Note: the PDK is modified. The flow below ran on ASAP7 with modified .lib files, in which the cells' delays, pin capacitances and power were randomly rescaled. The results are therefore not those of the original ASAP7. The other PDK files (.lef, .gds, wire RC) are unchanged.

`src/rtl/mac_pkg.sv`:
```
// mac_pkg: shared types, width helper and default clamp constants for the MAC array.
package mac_pkg;
    typedef enum logic {SAT_WRAP = 1'b0, SAT_CLAMP = 1'b1} sat_mode_t;

    function automatic int z_w(input int a_w, input int guard);
        return 2 * a_w + guard;
    endfunction

    localparam int A_W_DEF = 10;
    localparam int GUARD_DEF = 2;
    localparam int Z_W_DEF = z_w(A_W_DEF, GUARD_DEF);
    localparam logic [Z_W_DEF-1:0] Z_MAX_DEF = {1'b0, {(Z_W_DEF-1){1'b1}}};
    localparam logic [Z_W_DEF-1:0] Z_MIN_DEF = {1'b1, {(Z_W_DEF-1){1'b0}}};
endpackage

```
`src/rtl/mac_lane.sv`:
```
// mac_lane: one signed MAC lane -- operand register, product register, accumulator
// with overflow detection, optional clamping and a sticky per-accumulation overflow flag.
module mac_lane
    import mac_pkg::*;
#(
    parameter int        A_W   = 10,
    parameter int        GUARD = 2,
    parameter sat_mode_t MODE  = SAT_CLAMP
) (
    input  logic                              clk,
    input  logic                              rst,
    input  logic                              en,
    input  logic signed [A_W-1:0]             a,
    input  logic signed [A_W-1:0]             b,
    input  logic                              p_valid,
    input  logic                              p_first,
    input  logic                              p_last,
    output logic signed [z_w(A_W,GUARD)-1:0]  z,
    output logic                              ovf
);
    localparam int Z_W = z_w(A_W, GUARD);
    localparam int P_W = 2 * A_W;
    localparam logic [Z_W-1:0] Z_MAX = {1'b0, {(Z_W-1){1'b1}}};
    localparam logic [Z_W-1:0] Z_MIN = {1'b1, {(Z_W-1){1'b0}}};

    logic signed [A_W-1:0] a_r, b_r;
    logic signed [P_W-1:0] p;
    logic signed [Z_W-1:0] acc, nxt;
    logic signed [Z_W:0]   sum;
    logic                  sticky, of;

    // One extra bit of headroom: the top two bits disagree exactly when Z_W overflows.
    always_comb begin
        sum = (p_first ? (Z_W+1)'(0) : (Z_W+1)'(acc)) + (Z_W+1)'(p);
        of  = sum[Z_W] ^ sum[Z_W-1];
        nxt = (of && MODE == SAT_CLAMP) ? (sum[Z_W] ? Z_MIN : Z_MAX) : sum[Z_W-1:0];
    end

    always_ff @(posedge clk or posedge rst) begin
        if (rst) begin
            a_r    <= '0;
            b_r    <= '0;
            p      <= '0;
            acc    <= '0;
            sticky <= 1'b0;
            z      <= '0;
            ovf    <= 1'b0;
        end else if (en) begin
            a_r <= a;
            b_r <= b;
            p   <= a_r * b_r;
            if (p_valid) begin
                acc    <= nxt;
                sticky <= (p_first ? 1'b0 : sticky) | of;
                if (p_last) begin
                    z   <= nxt;
                    ovf <= (p_first ? 1'b0 : sticky) | of;
                end
            end
        end
    end
endmodule

```
`src/rtl/mac_array_n.sv`:
```
// mac_array_n: LANES-wide signed multiply-accumulate engine; shared beat counter,
// valid pipeline and stall control drive one mac_lane per lane.
module mac_array_n
    import mac_pkg::*;
#(
    parameter int LANES    = 4,
    parameter int A_W      = 10,
    parameter int GUARD    = 2,
    parameter int CNT_W    = 8,
    parameter int SATURATE = 1
) (
    input  logic                                 clk,
    input  logic                                 rst,
    input  logic                                 in_valid,
    output logic                                 in_ready,
    input  logic [LANES*A_W-1:0]                 a,
    input  logic [LANES*A_W-1:0]                 b,
    input  logic [CNT_W-1:0]                     acc_len,
    output logic                                 z_valid,
    input  logic                                 out_ready,
    output logic [LANES*z_w(A_W,GUARD)-1:0]      z,
    output logic [LANES-1:0]                     ovf
);
    localparam int Z_W = z_w(A_W, GUARD);

    logic             rdy, stall, fire, first, last;
    logic [CNT_W-1:0] cnt, len, eff_len;
    logic             s_valid, s_first, s_last;
    logic             p_valid, p_first, p_last;

    assign stall    = z_valid && !out_ready;
    assign in_ready = rdy && !stall;
    assign fire     = in_valid && in_ready;

    // acc_len is only honoured on the first beat; later beats use the latched length.
    always_comb begin
        first   = cnt == '0;
        eff_len = !first ? len : (acc_len == '0 ? CNT_W'(1) : acc_len);
        last    = cnt == eff_len - 1'b1;
    end

    always_ff @(posedge clk or posedge rst) begin
        if (rst) begin
            rdy     <= 1'b0;
            cnt     <= '0;
            len     <= '0;
            s_valid <= 1'b0;
            s_first <= 1'b0;
            s_last  <= 1'b0;
            p_valid <= 1'b0;
            p_first <= 1'b0;
            p_last  <= 1'b0;
            z_valid <= 1'b0;
        end else begin
            rdy <= 1'b1;
            if (fire) begin
                cnt <= last ? '0 : cnt + 1'b1;
                if (first) len <= eff_len;
            end
            // Without a stall any pending result is being taken, so z_valid just follows p_last.
            if (!stall) begin
                s_valid <= fire;
                s_first <= fire && first;
                s_last  <= fire && last;
                p_valid <= s_valid;
                p_first <= s_first;
                p_last  <= s_last;
                z_valid <= p_valid && p_last;
            end
        end
    end

    for (genvar i = 0; i < LANES; i++) begin : g_lane
        mac_lane #(
            .A_W  (A_W),
            .GUARD(GUARD),
            .MODE (SATURATE != 0 ? SAT_CLAMP : SAT_WRAP)
        ) u_lane (
            .clk    (clk),
            .rst    (rst),
            .en     (!stall),
            .a      (a[i*A_W +: A_W]),
            .b      (b[i*A_W +: A_W]),
            .p_valid(p_valid),
            .p_first(p_first),
            .p_last (p_last),
            .z      (z[i*Z_W +: Z_W]),
            .ovf    (ovf[i])
        );
    end
endmodule

```
`config.mk`:
```
export PLATFORM = asap7
export DESIGN_NAME = mac_array_n
export DESIGN_NICKNAME = d
export VERILOG_FILES = /design/src/rtl/mac_pkg.sv /design/src/rtl/mac_lane.sv /design/src/rtl/mac_array_n.sv
export SDC_FILE = /design/constraint.sdc
export NUM_CORES = 2
export LEC_CHECK = 0
export BUFFER_PORTS_ARGS = -buffer_cell BUFx2_ASAP7_75t_R
export CORE_MARGIN = 0.5
export CORE_UTILIZATION = 39
export CORNER = TC
export CTS_CLUSTER_DIAMETER = 40
export DETAILED_ROUTE_END_ITERATION = 7
export PLACE_DENSITY = 0.68
export SLEW_MARGIN = 10
export SYNTH_ARGS = -nofsm -noshare
export SYNTH_HDL_FRONTEND = slang
export SYNTH_SLANG_ARGS = --single-unit
export TC_NLDM_LIB_FILES = /design/modified/asap7sc7p5t_AO_RVT_TT_nldm_211120.lib /design/modified/asap7sc7p5t_INVBUF_RVT_TT_nldm_220122.lib /design/modified/asap7sc7p5t_OA_RVT_TT_nldm_211120.lib /design/modified/asap7sc7p5t_SIMPLE_RVT_TT_nldm_211120.lib /design/modified/asap7sc7p5t_SEQ_RVT_TT_nldm_220123.lib
```
`constraint.sdc`:
```
# times in ps, capacitances in fF
create_clock -name clk -period 2750 [get_ports clk]
set_clock_uncertainty 5 [all_clocks]
set_input_delay 137.5 -clock clk [delete_from_list [all_inputs] [get_ports clk]]
set_output_delay 137.5 -clock clk [all_outputs]
set_load 3 [all_outputs]
```
`asap7_excerpts/config.mk`:
```
# Excerpt of asap7/config.mk
# The design's config.mk overrides what is set with ?=.
export DONT_USE_CELLS          = *x1p*_ASAP7* *xp*_ASAP7*
export DONT_USE_CELLS          += SDF* ICG*
export IO_PLACER_H             ?= M4
export IO_PLACER_V             ?= M5
export PLACE_DENSITY ?= 0.60
export MIN_ROUTING_LAYER       ?= M2
export MIN_CLK_ROUTING_LAYER   ?= M4
export MAX_ROUTING_LAYER       ?= M7
```
`asap7_excerpts/tech.lef`:
```
# Excerpt of asap7/lef/asap7_tech_1x_201209.lef
LAYER M1
  TYPE ROUTING ;
  DIRECTION VERTICAL ;
  PITCH 0.036 ;
  WIDTH 0.018 ;
END M1
LAYER M2
  TYPE ROUTING ;
  DIRECTION HORIZONTAL ;
  WIDTH 0.018 ;
  PITCH 0.045 0.036 ;
END M2
LAYER M3
  TYPE ROUTING ;
  DIRECTION VERTICAL ;
  PITCH 0.036 ;
  WIDTH 0.018 ;
END M3
LAYER M4
  TYPE ROUTING ;
  DIRECTION HORIZONTAL ;
  PITCH 0.048 ;
  WIDTH 0.024 ;
END M4
LAYER M5
  TYPE ROUTING ;
  DIRECTION VERTICAL ;
  PITCH 0.048 ;
  WIDTH 0.024 ;
END M5
LAYER M6
  TYPE ROUTING ;
  DIRECTION HORIZONTAL ;
  PITCH 0.064 ;
  WIDTH 0.032 ;
END M6
LAYER M7
  TYPE ROUTING ;
  DIRECTION VERTICAL ;
  PITCH 0.064 ;
  WIDTH 0.032 ;
  TYPE ROUTING ;
  DIRECTION VERTICAL ;
END M7
# Excerpt of asap7/lef/asap7sc7p5t_28_R_1x_220121a.lef
SITE asap7sc7p5t
  CLASS CORE ;
  SIZE 0.054 BY 0.270 ;
END asap7sc7p5t
```
`asap7_excerpts/setRC.tcl`:
```
# Excerpt of asap7/setRC.tcl
# Resistance in kohm and capacitance in fF, per um of wire. Final timing uses extracted values instead.
set_layer_rc -layer M2 -resistance 4.62311E-02 -capacitance 1.84542E-01
set_layer_rc -layer M3 -resistance 3.63251E-02 -capacitance 1.53955E-01
set_layer_rc -layer M4 -resistance 2.03083E-02 -capacitance 1.89434E-01
set_layer_rc -layer M5 -resistance 1.93005E-02 -capacitance 1.71593E-01
set_layer_rc -layer M6 -resistance 1.18619E-02 -capacitance 1.76146E-01
set_layer_rc -layer M7 -resistance 1.25311E-02 -capacitance 1.47030E-01
set_wire_rc -signal -resistance 3.23151E-02 -capacitance 1.73323E-01
set_wire_rc -clock -resistance 5.13971E-02 -capacitance 1.44549E-01
```
`asap7_excerpts/modified/cells.lib`:
```
/* modified .lib: these are not the original PDK's values */
/* Excerpt of the modified library that the flow read. It holds, for a selection of cell families,
   the type with the most total area after synthesis. It also covers part of the worst setup path
   after synthesis. Some of that path's arcs have their delay table, with only the index points near
   the path's slews and loads. Of an arc's conditions, only those that set its delay on the path are
   kept. The other tables are samples, cut to their first index points. All files have the units and
   conditions of the first. Other cells, attributes and tables are omitted. */
/* /design/modified/asap7sc7p5t_AO_RVT_TT_nldm_211120.lib (modified) */
library (asap7sc7p5t_AO_RVT_TT_nldm_211120) {
  delay_model : table_lookup;
  capacitive_load_unit (1,ff);
  leakage_power_unit : "1pW";
  time_unit : "1ps";
  voltage_unit : "1V";
  nom_voltage : 0.7;
  lu_table_template (delay_template_7x7_x1) {
    variable_1 : input_net_transition;
    variable_2 : total_output_net_capacitance;
  }
  cell (AO21x1_ASAP7_75t_R) {
    area : 0.08748;
    leakage_power () {
      value : 75.2265;
    }
    pin (Y) {
      direction : output;
      function : "(A1 * A2) + (B)";
      max_capacitance : 46.08;
      timing () {
        related_pin : "B";
        timing_sense : positive_unate;
        timing_type : combinational;
        when : "(!A1 * A2)";
        cell_rise (delay_template_7x7_x1) {
          index_1 ("5, 10, 20");
          index_2 ("0.72, 1.44");
          values ( \
            "10.7261, 13.1322", \
            "12.1014, 14.5121", \
            "14.4167, 16.8348" \
          );
        }
      }
    }
    pin (A1) {
      direction : input;
      capacitance : 0.700592;
    }
    pin (A2) {
      direction : input;
      capacitance : 0.718225;
    }
    pin (B) {
      direction : input;
      capacitance : 0.719129;
    }
  }
}
/* /design/modified/asap7sc7p5t_INVBUF_RVT_TT_nldm_220122.lib (modified) */
library (asap7sc7p5t_INVBUF_RVT_TT_nldm_211120) {
  lu_table_template (delay_template_7x7_x1) {
    variable_1 : input_net_transition;
    variable_2 : total_output_net_capacitance;
  }
  cell (BUFx2_ASAP7_75t_R) {
    area : 0.0729;
    leakage_power () {
      value : 77.7628;
    }
    pin (Y) {
      direction : output;
      function : "A";
      max_capacitance : 92.16;
      timing () {
        related_pin : "A";
        timing_sense : positive_unate;
        timing_type : combinational;
        cell_rise (delay_template_7x7_x1) {
          index_1 ("20, 40");
          index_2 ("2.88, 5.76, 11.52");
          values ( \
            "19.3914, 23.9667, 32.7103", \
            "23.5904, 28.2134, 36.9944" \
          );
        }
      }
    }
    pin (A) {
      direction : input;
      capacitance : 0.721277;
    }
  }
  cell (INVx1_ASAP7_75t_R) {
    area : 0.04374;
    leakage_power () {
      value : 48.6009;
    }
    pin (Y) {
      direction : output;
      function : "!A";
      max_capacitance : 46.08;
      timing () {
        related_pin : "A";
        timing_sense : negative_unate;
        timing_type : combinational;
        cell_rise (delay_template_7x7_x1) {
          index_1 ("10, 20, 40, 80");
          index_2 ("2.88, 5.76");
          values ( \
            "9.17584, 15.2311", \
            "11.2172, 17.2025", \
            "14.9651, 21.1798", \
            "20.5326, 28.7894" \
          );
        }
      }
    }
    pin (A) {
      direction : input;
      capacitance : 0.768711;
    }
  }
}
/* /design/modified/asap7sc7p5t_OA_RVT_TT_nldm_211120.lib (modified) */
library (asap7sc7p5t_OA_RVT_TT_nldm_211120) {
  lu_table_template (delay_template_7x7_x1) {
    variable_1 : input_net_transition;
    variable_2 : total_output_net_capacitance;
  }
  cell (OA21x2_ASAP7_75t_R) {
    area : 0.10206;
    leakage_power () {
      value : 140.479;
    }
    pin (Y) {
      direction : output;
      function : "(A1 * B) + (A2 * B)";
      max_capacitance : 92.16;
      timing () {
        related_pin : "B";
        timing_sense : positive_unate;
        timing_type : combinational;
        when : "(A1 * !A2)";
        cell_rise (delay_template_7x7_x1) {
          index_1 ("10, 20");
          index_2 ("1.44, 2.88");
          values ( \
            "17.4371, 20.2309", \
            "19.1766, 21.9659" \
          );
        }
      }
    }
    pin (A1) {
      direction : input;
      capacitance : 0.593512;
    }
    pin (A2) {
      direction : input;
      capacitance : 0.625833;
    }
    pin (B) {
      direction : input;
      capacitance : 0.61274;
    }
  }
}
/* /design/modified/asap7sc7p5t_SIMPLE_RVT_TT_nldm_211120.lib (modified) */
library (asap7sc7p5t_SIMPLE_RVT_TT_nldm_211120) {
  lu_table_template (delay_template_7x7_x1) {
    variable_1 : input_net_transition;
    variable_2 : total_output_net_capacitance;
  }
  power_lut_template (power_template_7x7_x1) {
    variable_1 : input_transition_time;
    variable_2 : total_output_net_capacitance;
  }
  cell (AND2x2_ASAP7_75t_R) {
    area : 0.08748;
    leakage_power () {
      value : 170.756;
    }
    pin (Y) {
      direction : output;
      function : "(A * B)";
      max_capacitance : 92.16;
    }
    pin (A) {
      direction : input;
      capacitance : 0.560658;
    }
    pin (B) {
      direction : input;
      capacitance : 0.610534;
    }
  }
  cell (AND5x1_ASAP7_75t_R) {
    area : 0.11664;
    pin (Y) {
      direction : output;
      function : "(A * B * C * D * E)";
      max_capacitance : 368.64;
      timing () {
        related_pin : "C";
        timing_sense : positive_unate;
        timing_type : combinational;
        cell_rise (delay_template_7x7_x1) {
          index_1 ("5, 10");
          index_2 ("5.76, 11.52");
          values ( \
            "31.284, 43.7546", \
            "31.8795, 44.3556" \
          );
        }
      }
    }
    pin (A) {
      direction : input;
      capacitance : 0.597927;
    }
    pin (B) {
      direction : input;
      capacitance : 0.542488;
    }
    pin (C) {
      direction : input;
      capacitance : 0.541411;
    }
    pin (D) {
      direction : input;
      capacitance : 0.543081;
    }
    pin (E) {
      direction : input;
      capacitance : 0.585828;
    }
  }
  cell (FAx1_ASAP7_75t_R) {
    area : 0.20412;
    leakage_power () {
      value : 227.042;
    }
    pin (CON) {
      direction : output;
      function : "(!A * !B) + (!A * !CI) + (!B * !CI)";
      max_capacitance : 46.08;
      timing () {
        related_pin : "B";
        timing_sense : negative_unate;
        timing_type : combinational;
        when : "(!A * CI)";
        cell_rise (delay_template_7x7_x1) {
          index_1 ("5, 10, 20");
          index_2 ("0.72, 1.44");
          values ( \
            "19.2783, 24.6722", \
            "20.49, 25.9139", \
            "23.4092, 28.8841" \
          );
        }
      }
      internal_power () {
        related_pin : "CI";
        when : "(!A * B)";
        rise_power (power_template_7x7_x1) {
          index_1 ("5, 10");
          index_2 ("0.72, 1.44, 2.88");
          values ( \
            "0.244364, 0.245313, 0.246212", \
            "0.242636, 0.243471, 0.244577" \
          );
        }
      }
    }
    pin (SN) {
      direction : output;
      function : "(A * B * !CI) + (A * !B * CI) + (!A * B * CI) + (!A * !B * !CI)";
      max_capacitance : 46.08;
    }
    pin (A) {
      direction : input;
      capacitance : 2.11927;
    }
    pin (B) {
      direction : input;
      capacitance : 2.31618;
    }
    pin (CI) {
      direction : input;
      capacitance : 1.73357;
    }
  }
  cell (NAND2x1_ASAP7_75t_R) {
    area : 0.08748;
    leakage_power () {
      value : 59.3031;
    }
    pin (Y) {
      direction : output;
      function : "(!A) + (!B)";
      max_capacitance : 46.08;
      timing () {
        related_pin : "B";
        timing_sense : negative_unate;
        timing_type : combinational;
        cell_fall (delay_template_7x7_x1) {
          index_1 ("10, 20");
          index_2 ("1.44, 2.88");
          values ( \
            "5.75372, 8.07212", \
            "7.34093, 9.93759" \
          );
        }
      }
    }
    pin (A) {
      direction : input;
      capacitance : 1.38626;
    }
    pin (B) {
      direction : input;
      capacitance : 1.38646;
    }
  }
  cell (NOR2x1_ASAP7_75t_R) {
    area : 0.08748;
    leakage_power () {
      value : 48.4171;
    }
    pin (Y) {
      direction : output;
      function : "(!A * !B)";
      max_capacitance : 46.08;
      timing () {
        related_pin : "A";
        timing_sense : negative_unate;
        timing_type : combinational;
        cell_rise (delay_template_7x7_x1) {
          index_1 ("5, 10, 20");
          index_2 ("0.72, 1.44, 2.88");
          values ( \
            "9.30614, 12.1194, 17.6615", \
            "10.8138, 13.6492, 19.2202", \
            "13.2076, 16.3627, 21.9635" \
          );
        }
      }
    }
    pin (A) {
      direction : input;
      capacitance : 1.42193;
    }
    pin (B) {
      direction : input;
      capacitance : 1.4444;
    }
  }
  cell (OR2x2_ASAP7_75t_R) {
    area : 0.08748;
    leakage_power () {
      value : 102.126;
    }
    pin (Y) {
      direction : output;
      function : "(A) + (B)";
      max_capacitance : 92.16;
      timing () {
        related_pin : "A";
        timing_sense : positive_unate;
        timing_type : combinational;
        cell_rise (delay_template_7x7_x1) {
          index_1 ("10, 20, 40");
          index_2 ("1.44, 2.88, 5.76");
          values ( \
            "16.5825, 19.356, 24.2964", \
            "19.3378, 22.0755, 27.0139", \
            "24.1707, 26.9394, 31.8864" \
          );
        }
      }
    }
    pin (A) {
      direction : input;
      capacitance : 0.506717;
    }
    pin (B) {
      direction : input;
      capacitance : 0.520764;
    }
  }
  cell (TIEHIx1_ASAP7_75t_R) {
    area : 0.04374;
    leakage_power () {
      value : 0.640088;
    }
    pin (H) {
      direction : output;
      function : "1";
    }
  }
  cell (XNOR2x2_ASAP7_75t_R) {
    area : 0.16038;
    leakage_power () {
      value : 186.864;
    }
    pin (Y) {
      direction : output;
      function : "(A * B) + (!A * !B)";
      max_capacitance : 92.16;
      timing () {
        related_pin : "A";
        timing_sense : positive_unate;
        timing_type : combinational;
        when : "B";
        cell_rise (delay_template_7x7_x1) {
          index_1 ("5, 10, 20");
          index_2 ("1.44, 2.88, 5.76");
          values ( \
            "13.4065, 15.669, 19.5545", \
            "14.1133, 16.3756, 20.2618", \
            "15.4897, 17.7444, 21.6162" \
          );
        }
      }
      internal_power () {
        related_pin : "B";
        when : "!A";
        rise_power (power_template_7x7_x1) {
          index_1 ("5, 10");
          index_2 ("1.44, 2.88");
          values ( \
            "0.612114, 0.621911", \
            "0.607165, 0.616556" \
          );
        }
      }
    }
    pin (A) {
      direction : input;
      capacitance : 1.01156;
    }
    pin (B) {
      direction : input;
      capacitance : 0.977962;
    }
  }
}
/* /design/modified/asap7sc7p5t_SEQ_RVT_TT_nldm_220123.lib (modified) */
library (asap7sc7p5t_SEQ_RVT_TT_nldm_220123) {
  lu_table_template (delay_template_7x7) {
    variable_1 : input_net_transition;
    variable_2 : total_output_net_capacitance;
  }
  power_lut_template (passive_power_template_7x1) {
    variable_1 : input_transition_time;
  }
  cell (DFFASRHQNx1_ASAP7_75t_R) {
    area : 0.37908;
    leakage_power () {
      value : 314.525;
    }
    pin (QN) {
      direction : output;
      function : "IQN";
      max_capacitance : 46.08;
      timing () {
        related_pin : "CLK";
        timing_sense : non_unate;
        timing_type : rising_edge;
        cell_fall (delay_template_7x7) {
          index_1 ("5, 10");
          index_2 ("5.76, 11.52");
          values ( \
            "45.1614, 57.2656", \
            "46.1297, 58.2366" \
          );
        }
      }
    }
    pin (CLK) {
      direction : input;
      capacitance : 0.481415;
      internal_power () {
        when : "(!D * !RESETN * !SETN * !QN)";
        rise_power (passive_power_template_7x1) {
          index_1 ("5, 10");
          values ( \
            "0.213611, 0.211286" \
          );
        }
      }
    }
    pin (D) {
      direction : input;
      capacitance : 0.584146;
    }
    pin (RESETN) {
      direction : input;
      capacitance : 0.769382;
    }
    pin (SETN) {
      direction : input;
      capacitance : 1.12263;
    }
    ff (IQN,IQNN) {
      clear : "!SETN";
      clocked_on : "CLK";
      next_state : "!D";
      preset : "!RESETN";
    }
  }
}
```
# results with the modified .lib
**Use of the excerpt's cells after synthesis**

Instances and area:

| cell | number | area of all instances (um2) |
|---|---|---|
| DFFASRHQNx1 | 368 | 139.501 |
| FAx1 | 348 | 71.034 |
| XNOR2x2 | 286 | 45.869 |
| NOR2x1 | 497 | 43.478 |
| INVx1 | 707 | 30.924 |
| OA21x2 | 230 | 23.474 |
| AND2x2 | 231 | 20.208 |
| NAND2x1 | 230 | 20.120 |
| AO21x1 | 227 | 19.858 |
| BUFx2 | 252 | 18.371 |
| OR2x2 | 148 | 12.947 |
| AND5x1 | 4 | 0.467 |
| TIEHIx1 | 1 | 0.044 |
| other types (35) | 855 | 108.198 |
| total | 4384 | 554.492 |

**Cell delays on the worst setup path before layout**

OpenSTA, ideal clock, no wires.

- Path kind: register to register
- Clock arrival at the launching flip-flop: 0.0 ps

Arcs:

| cell | pins | edges | input transition (ps) | load capacitance (fF) | cell delay (ps) | arrival at the output (ps) |
|---|---|---|---|---|---|---|
| DFFASRHQNx1 | CLK -> QN | rise -> fall | 0.0 | 6.10 | 44.9 | 44.9 |
| INVx1 | A -> Y | fall -> rise | 32.8 | 4.52 | 17.1 | 62.0 |
| BUFx2 | A -> Y | rise -> rise | 24.0 | 6.77 | 26.3 | 88.4 |
| BUFx2 | A -> Y | rise -> rise | 25.4 | 7.95 | 28.4 | 116.8 |
| BUFx2 | A -> Y | rise -> rise | 29.3 | 7.76 | 29.0 | 145.8 |
| BUFx2 | A -> Y | rise -> rise | 28.7 | 6.66 | 27.2 | 173.0 |
| BUFx2 | A -> Y | rise -> rise | 25.1 | 7.07 | 27.0 | 200.0 |
| BUFx2 | A -> Y | rise -> rise | 26.4 | 6.05 | 25.8 | 225.8 |
| BUFx2 | A -> Y | rise -> rise | 23.1 | 10.32 | 31.5 | 257.3 |
| BUFx2 | A -> Y | rise -> rise | 37.0 | 5.86 | 27.7 | 285.0 |
| BUFx2 | A -> Y | rise -> rise | 22.6 | 8.52 | 28.7 | 313.8 |
| OR2x2 | A -> Y | rise -> rise | 31.1 | 1.73 | 22.6 | 336.3 |
| [15 not listed] | n/a | n/a | n/a | n/a | n/a | n/a |
| OA21x2 | A1 -> Y | rise -> rise | 15.9 | 1.94 | 19.6 | 698.5 |
| AO32x1 | A1 -> Y | rise -> rise | 10.9 | 0.54 | 17.9 | 716.4 |
| AND5x1 | C -> Y | rise -> rise | 9.6 | 1.72 | 23.1 | 739.5 |
| AO21x1 | B -> Y | rise -> rise | 13.3 | 1.38 | 15.1 | 754.6 |
| NAND2x1 | B -> Y | rise -> fall | 13.3 | 2.32 | 7.7 | 762.4 |
| FAx1 | B -> CON | fall -> rise | 10.4 | 0.72 | 20.6 | 783.0 |
| FAx1 | CON -> SN | rise -> fall | 34.3 | 0.72 | 15.9 | 798.9 |
| BUFx2 | A -> Y | fall -> fall | 27.2 | 8.30 | 29.4 | 828.3 |
| BUFx2 | A -> Y | fall -> fall | 24.4 | 11.95 | 33.4 | 861.7 |
| MAJx2 | B -> Y | fall -> fall | 33.4 | 2.77 | 37.6 | 899.3 |
| NAND2x1 | B -> Y | fall -> rise | 15.8 | 0.61 | 6.4 | 905.7 |
| OA21x2 | B -> Y | rise -> rise | 10.6 | 0.58 | 15.9 | 921.6 |

- Arrival: 921.6 ps
- Required time: 2734.6 ps
- Slack: 1813.0 ps

# results with the modified .lib
==> results <==
- The total overflow left after global routing is 0.
- The final max-slew violation count is 0.
- The ratio of routed vias to standard cells is 7.10.
- In the layout the commonest cells are 705 x INVx1, 497 x NOR2x1, 369 x TIEHIx1.
- The post-cts hold buffer count is 0.
- Counting instances, the worst hold path has a depth of 1.
- For the worst flop-to-flop path, the logic depth is 27.
- The top fanout value on the critical path is 22.
- In this run the tightest slew margin relative to its limit is around 6.2%.
- The flow ran to the end, and the final reports show no timing, DRC or antenna violations.
- The logic gate share of total power is 80.7%.
- Entering global routing, the biggest net connects ~130 pins.
- Summing internal, switching and leakage power gives 2.21 mW.
- The commonest non-fill, non-tap cell in the layout is INVx1.
- The analysis attributes to net switching a power of between 1 and 1.5 mW.
- Of the total power, registers draw 13.6%.
- The die covers around 1500 sq um.
- The synthesized instance count is ~4400.
- The setup fix buffers added after clock tree synthesis is 0.
- Of the synthesized area, sequential elements account for between 20% and 30%.
- The number of cells in the design after placement is 5054.
- The startpoint identified for the worst hold timing path is g_lane[3].u_lane.sticky.
- After synthesis, the share of flip-flops with an asynchronous set or reset is 100%.
- For this run, the number of Yosys warnings is 1.
- between 150 and 200 I/O pins were placed.
- The clock sink count is around 370.
- The slack of the worst reg-to-reg path is 1884 ps.
- The power density over cell area is 3760 nW/um^2.
- The worst supply voltage drop on vdd is 1670 uV.
- The endpoint type of the worst setup path is a flop.
- At the pin with the least slew margin, the transition time is ~300 ps.
- For this run, the top clock speed supported by timing is 1.16 GHz.
- The first-pass iteration count of the detailed router is 4.
- The worst setup slack before clock tree synthesis is 1893 ps.
- The critical register-to-register path endpoint is g_lane[1].u_lane.z[13].
- The final estimated routing congestion in global placement is around 0.56.
- The maximum clock path buffer count is 3.
- The netlist area before placement is roughly 550 sq um.
- Dividing the detail-routed wire length by the instance count gives 2.12 um.
- The count of nets left with antenna violations once routing finished came out at 0.
- The core region is ~1400 sq um.
- The final layout net count is 5171.
- The total wire length is 10.8 mm.
- For this run, the slowest stage of the critical path takes 123 ps.
- The TritonCTS clock tree is done.
- Net switching is a little under half of the power.
- The startpoint class of the critical path is a flop.
- The number of global-route vias before repair was 33500.
- The detailed-route via count is 36200.
- The least setup slack across all paths after layout is 1884 ps.
- Counting the buffers created by CTS gives 21.
- The HPWL after detailed placement is 8.30 mm.
- The fraction of final layout cells with drive strength greater than 1 is between 30% and 40%.
- The aggregate global-route resource usage is 8.67%.
- The cell at the slowest stage of the critical path is FAx1.
- The count of input and output buffers is 185.
- The hold violation count in the final report was 0.
- Summing all placed instances gives a cell area of between 500 and 600 sq um.
- In this run the critical register-to-register path is launched from p_first.
- The layout overhead on the synthesized area is 6.07%.
- The post-route fraction of the period consumed by the critical path is 31.5%.
- The number of buffers and inverters on the critical path is 2.
- The cell internal power dissipation is 1.20 mW.
- The detailed router finished its first iteration with around 1000 violations.
- The worst path required time is 2808 ps.
- Once layout is complete, the cells apart from fillers number around 5100.
- The clock network power share is around 5.7%.
- The number of flip-flops and latches in the synthesized netlist is 368.
- The cell sitting at the root of the clock tree is a BUFx8.
- The post-route DRC violation count is 0.
- STA puts the critical path data arrival time at between 900 and 1000 ps.
- The most used flip-flop cell after synthesis is DFFASRHQNx1.
- The wire length of the first global-routing pass is 17.2 mm.
- On the critical path the largest part of the delay comes from compound AO/OA/AOI/OAI gates.
- A synthesized cell averages roughly 0.13 sq um.
- The class of the most critical hold timing path is flop to flop.
- The logic depth of the worst path, buffers included is 27.
- In this run the vertical extent of the chip is 38.7 um.
- The number of rows created at floorplan is around 140.
- At the later pin of the worst-skew pair, clock insertion delay measures 80 ps.
- The critical path in this run is classified as flop to flop.
- The filler cells instantiated in the layout total 6962.
- The smallest clock period supported by the final layout is computed as 866 ps.
- In this run the number of H-tree levels came out at 1.
- After clock tree synthesis, the clock-pin slew on the worst setup and hold paths is between 15 and 20 ps.
- The number of distinct standard cells referenced by the synthesized netlist is 48.
- Setup repair after global routing left no endpoint under its margin.
- For this design the static power due to leakage is between 300 and 400 nW.
- Once the floorplan was initialized, standard cells occupied 39.3% of the core.
- The antenna diode count is 0.
- The worst hold path terminates at g_lane[3].u_lane.sticky.
- The tightest hold margin is 27.0 ps.
- The horizontal die dimension is a little under 40 um.
- In the final timing run, aggregate negative setup slack is 0 ps.
- Cells fill about two fifths of the core in the end.
- The post-cts sizing count is 0.
- After routing the design area is 588 sq um.
- Setup violations remaining at the end of the flow were counted as 0.
- The number of max-cap violations is 0.
==> power by group through the flow <==
stage	Combinational [mW]	Clock (mW)	Sequential, mW
6_report	1.78	0.127	0.300
2_1_floorplan	1.68	0	0.270
3_5_place_dp	1.79	0	0.302
5_1_grt	1.86	0.134	0.306
3_3_place_gp	1.78	0	0.302
4_1_cts	1.79	0.129	0.300
==> how the worst max path moves through the flow <==
stage | startpoint | end | slack, ps
after global routing | p_first | g_lane[1].u_lane.z[11] | 1861
after global placement | p_first | g_lane[1].u_lane.z[11] | 1898
final | p_first | g_lane[1].u_lane.z[13] | 1884
after detailed placement | p_first | g_lane[1].u_lane.z[13] | 1893
after floorplan | p_first | g_lane[1].u_lane.z[16] | 1813
after CTS | p_first | g_lane[1].u_lane.z[13] | 1882
==> state kept, by name, summed over array words and instances (netlist names), 4 cells and up <==
register and cells:
g_lane.u_lane.b_r 40, g_lane.u_lane.ovf 4, g_lane.u_lane.a_r 40, g_lane.u_lane.p 80, cnt 8, g_lane.u_lane.acc 88
g_lane.u_lane.z 88, g_lane.u_lane.sticky 4, len 8
==> synthesized netlist by cell type, types with 18 or more instances <==
cell	number	area [sq um]
INVx1	707	30.9
NOR2x1	497	43.5
DFFASRHQNx1	368	140
FAx1	348	71.0
XNOR2x2	286	45.9
BUFx2	252	18.4
AND2x2	231	20.2
NAND2x1	230	20.1
OA21x2	230	23.5
AO21x1	227	19.9
OR2x2	148	12.9
MAJx2	145	19.0
XOR2x2	129	20.7
OR3x1	119	10.4
AOI21x1	100	11.7
OAI21x1	59	6.88
AND3x1	55	4.81
OA211x2	37	4.32
AO22x1	25	3.28
OR4x1	23	2.35
AND4x1	20	2.04
OA22x2	19	2.77
AO32x1	18	2.10
==> routing by layer <==
layer | wire, um | global-route usage, % | share of wire [%] | vias to the layer above
M6 | 0 | 0 | 0 | 0
M1 | - | - | - | 13300
M3 | 5310 | 17.5 | 49 | 1658
M7 | 0 | 0 | 0 | -
M4 | 855 | 1.35 | 7.9 | 169
M5 | 183 | 0.935 | 1.7 | 0
M2 | 4460 | 22.5 | 41 | 21000
==> kinds of logic (layout without fill, tap and decap cells) <==
family          count (synthesis)  count (layout)  share of synthesized area (%)
compound gates                797             797                           16.0
xor+xnor                      416             416                           12.0
fa+ha+maj                     493             493                           16.2
buf+inv                       962             956                           8.95
flops                         368             368                           25.2
other cells                     1             369                        0.00789
simple gates                 1347            1347                           21.6
==> layout make-up <==
| class | instances | area (sq um) | area share (%) |
|---|---|---|---|
| Tie cell | 369 | 16.1 | 2.74 |
| Clock inverter | 9 | 1.50 | 0.255 |
| Tap cell | 348 | 10.1 | 1.73 |
| Multi-Input combinational cell | 3053 | 365 | 62.1 |
| Inverter | 707 | 31.0 | 5.27 |
| Clock buffer | 29 | 7.70 | 1.31 |
| Timing Repair Buffer | 211 | 16.9 | 2.87 |
| Sequential cell | 368 | 140 | 23.7 |
Note: power is estimated with default switching activity, not from simulation.
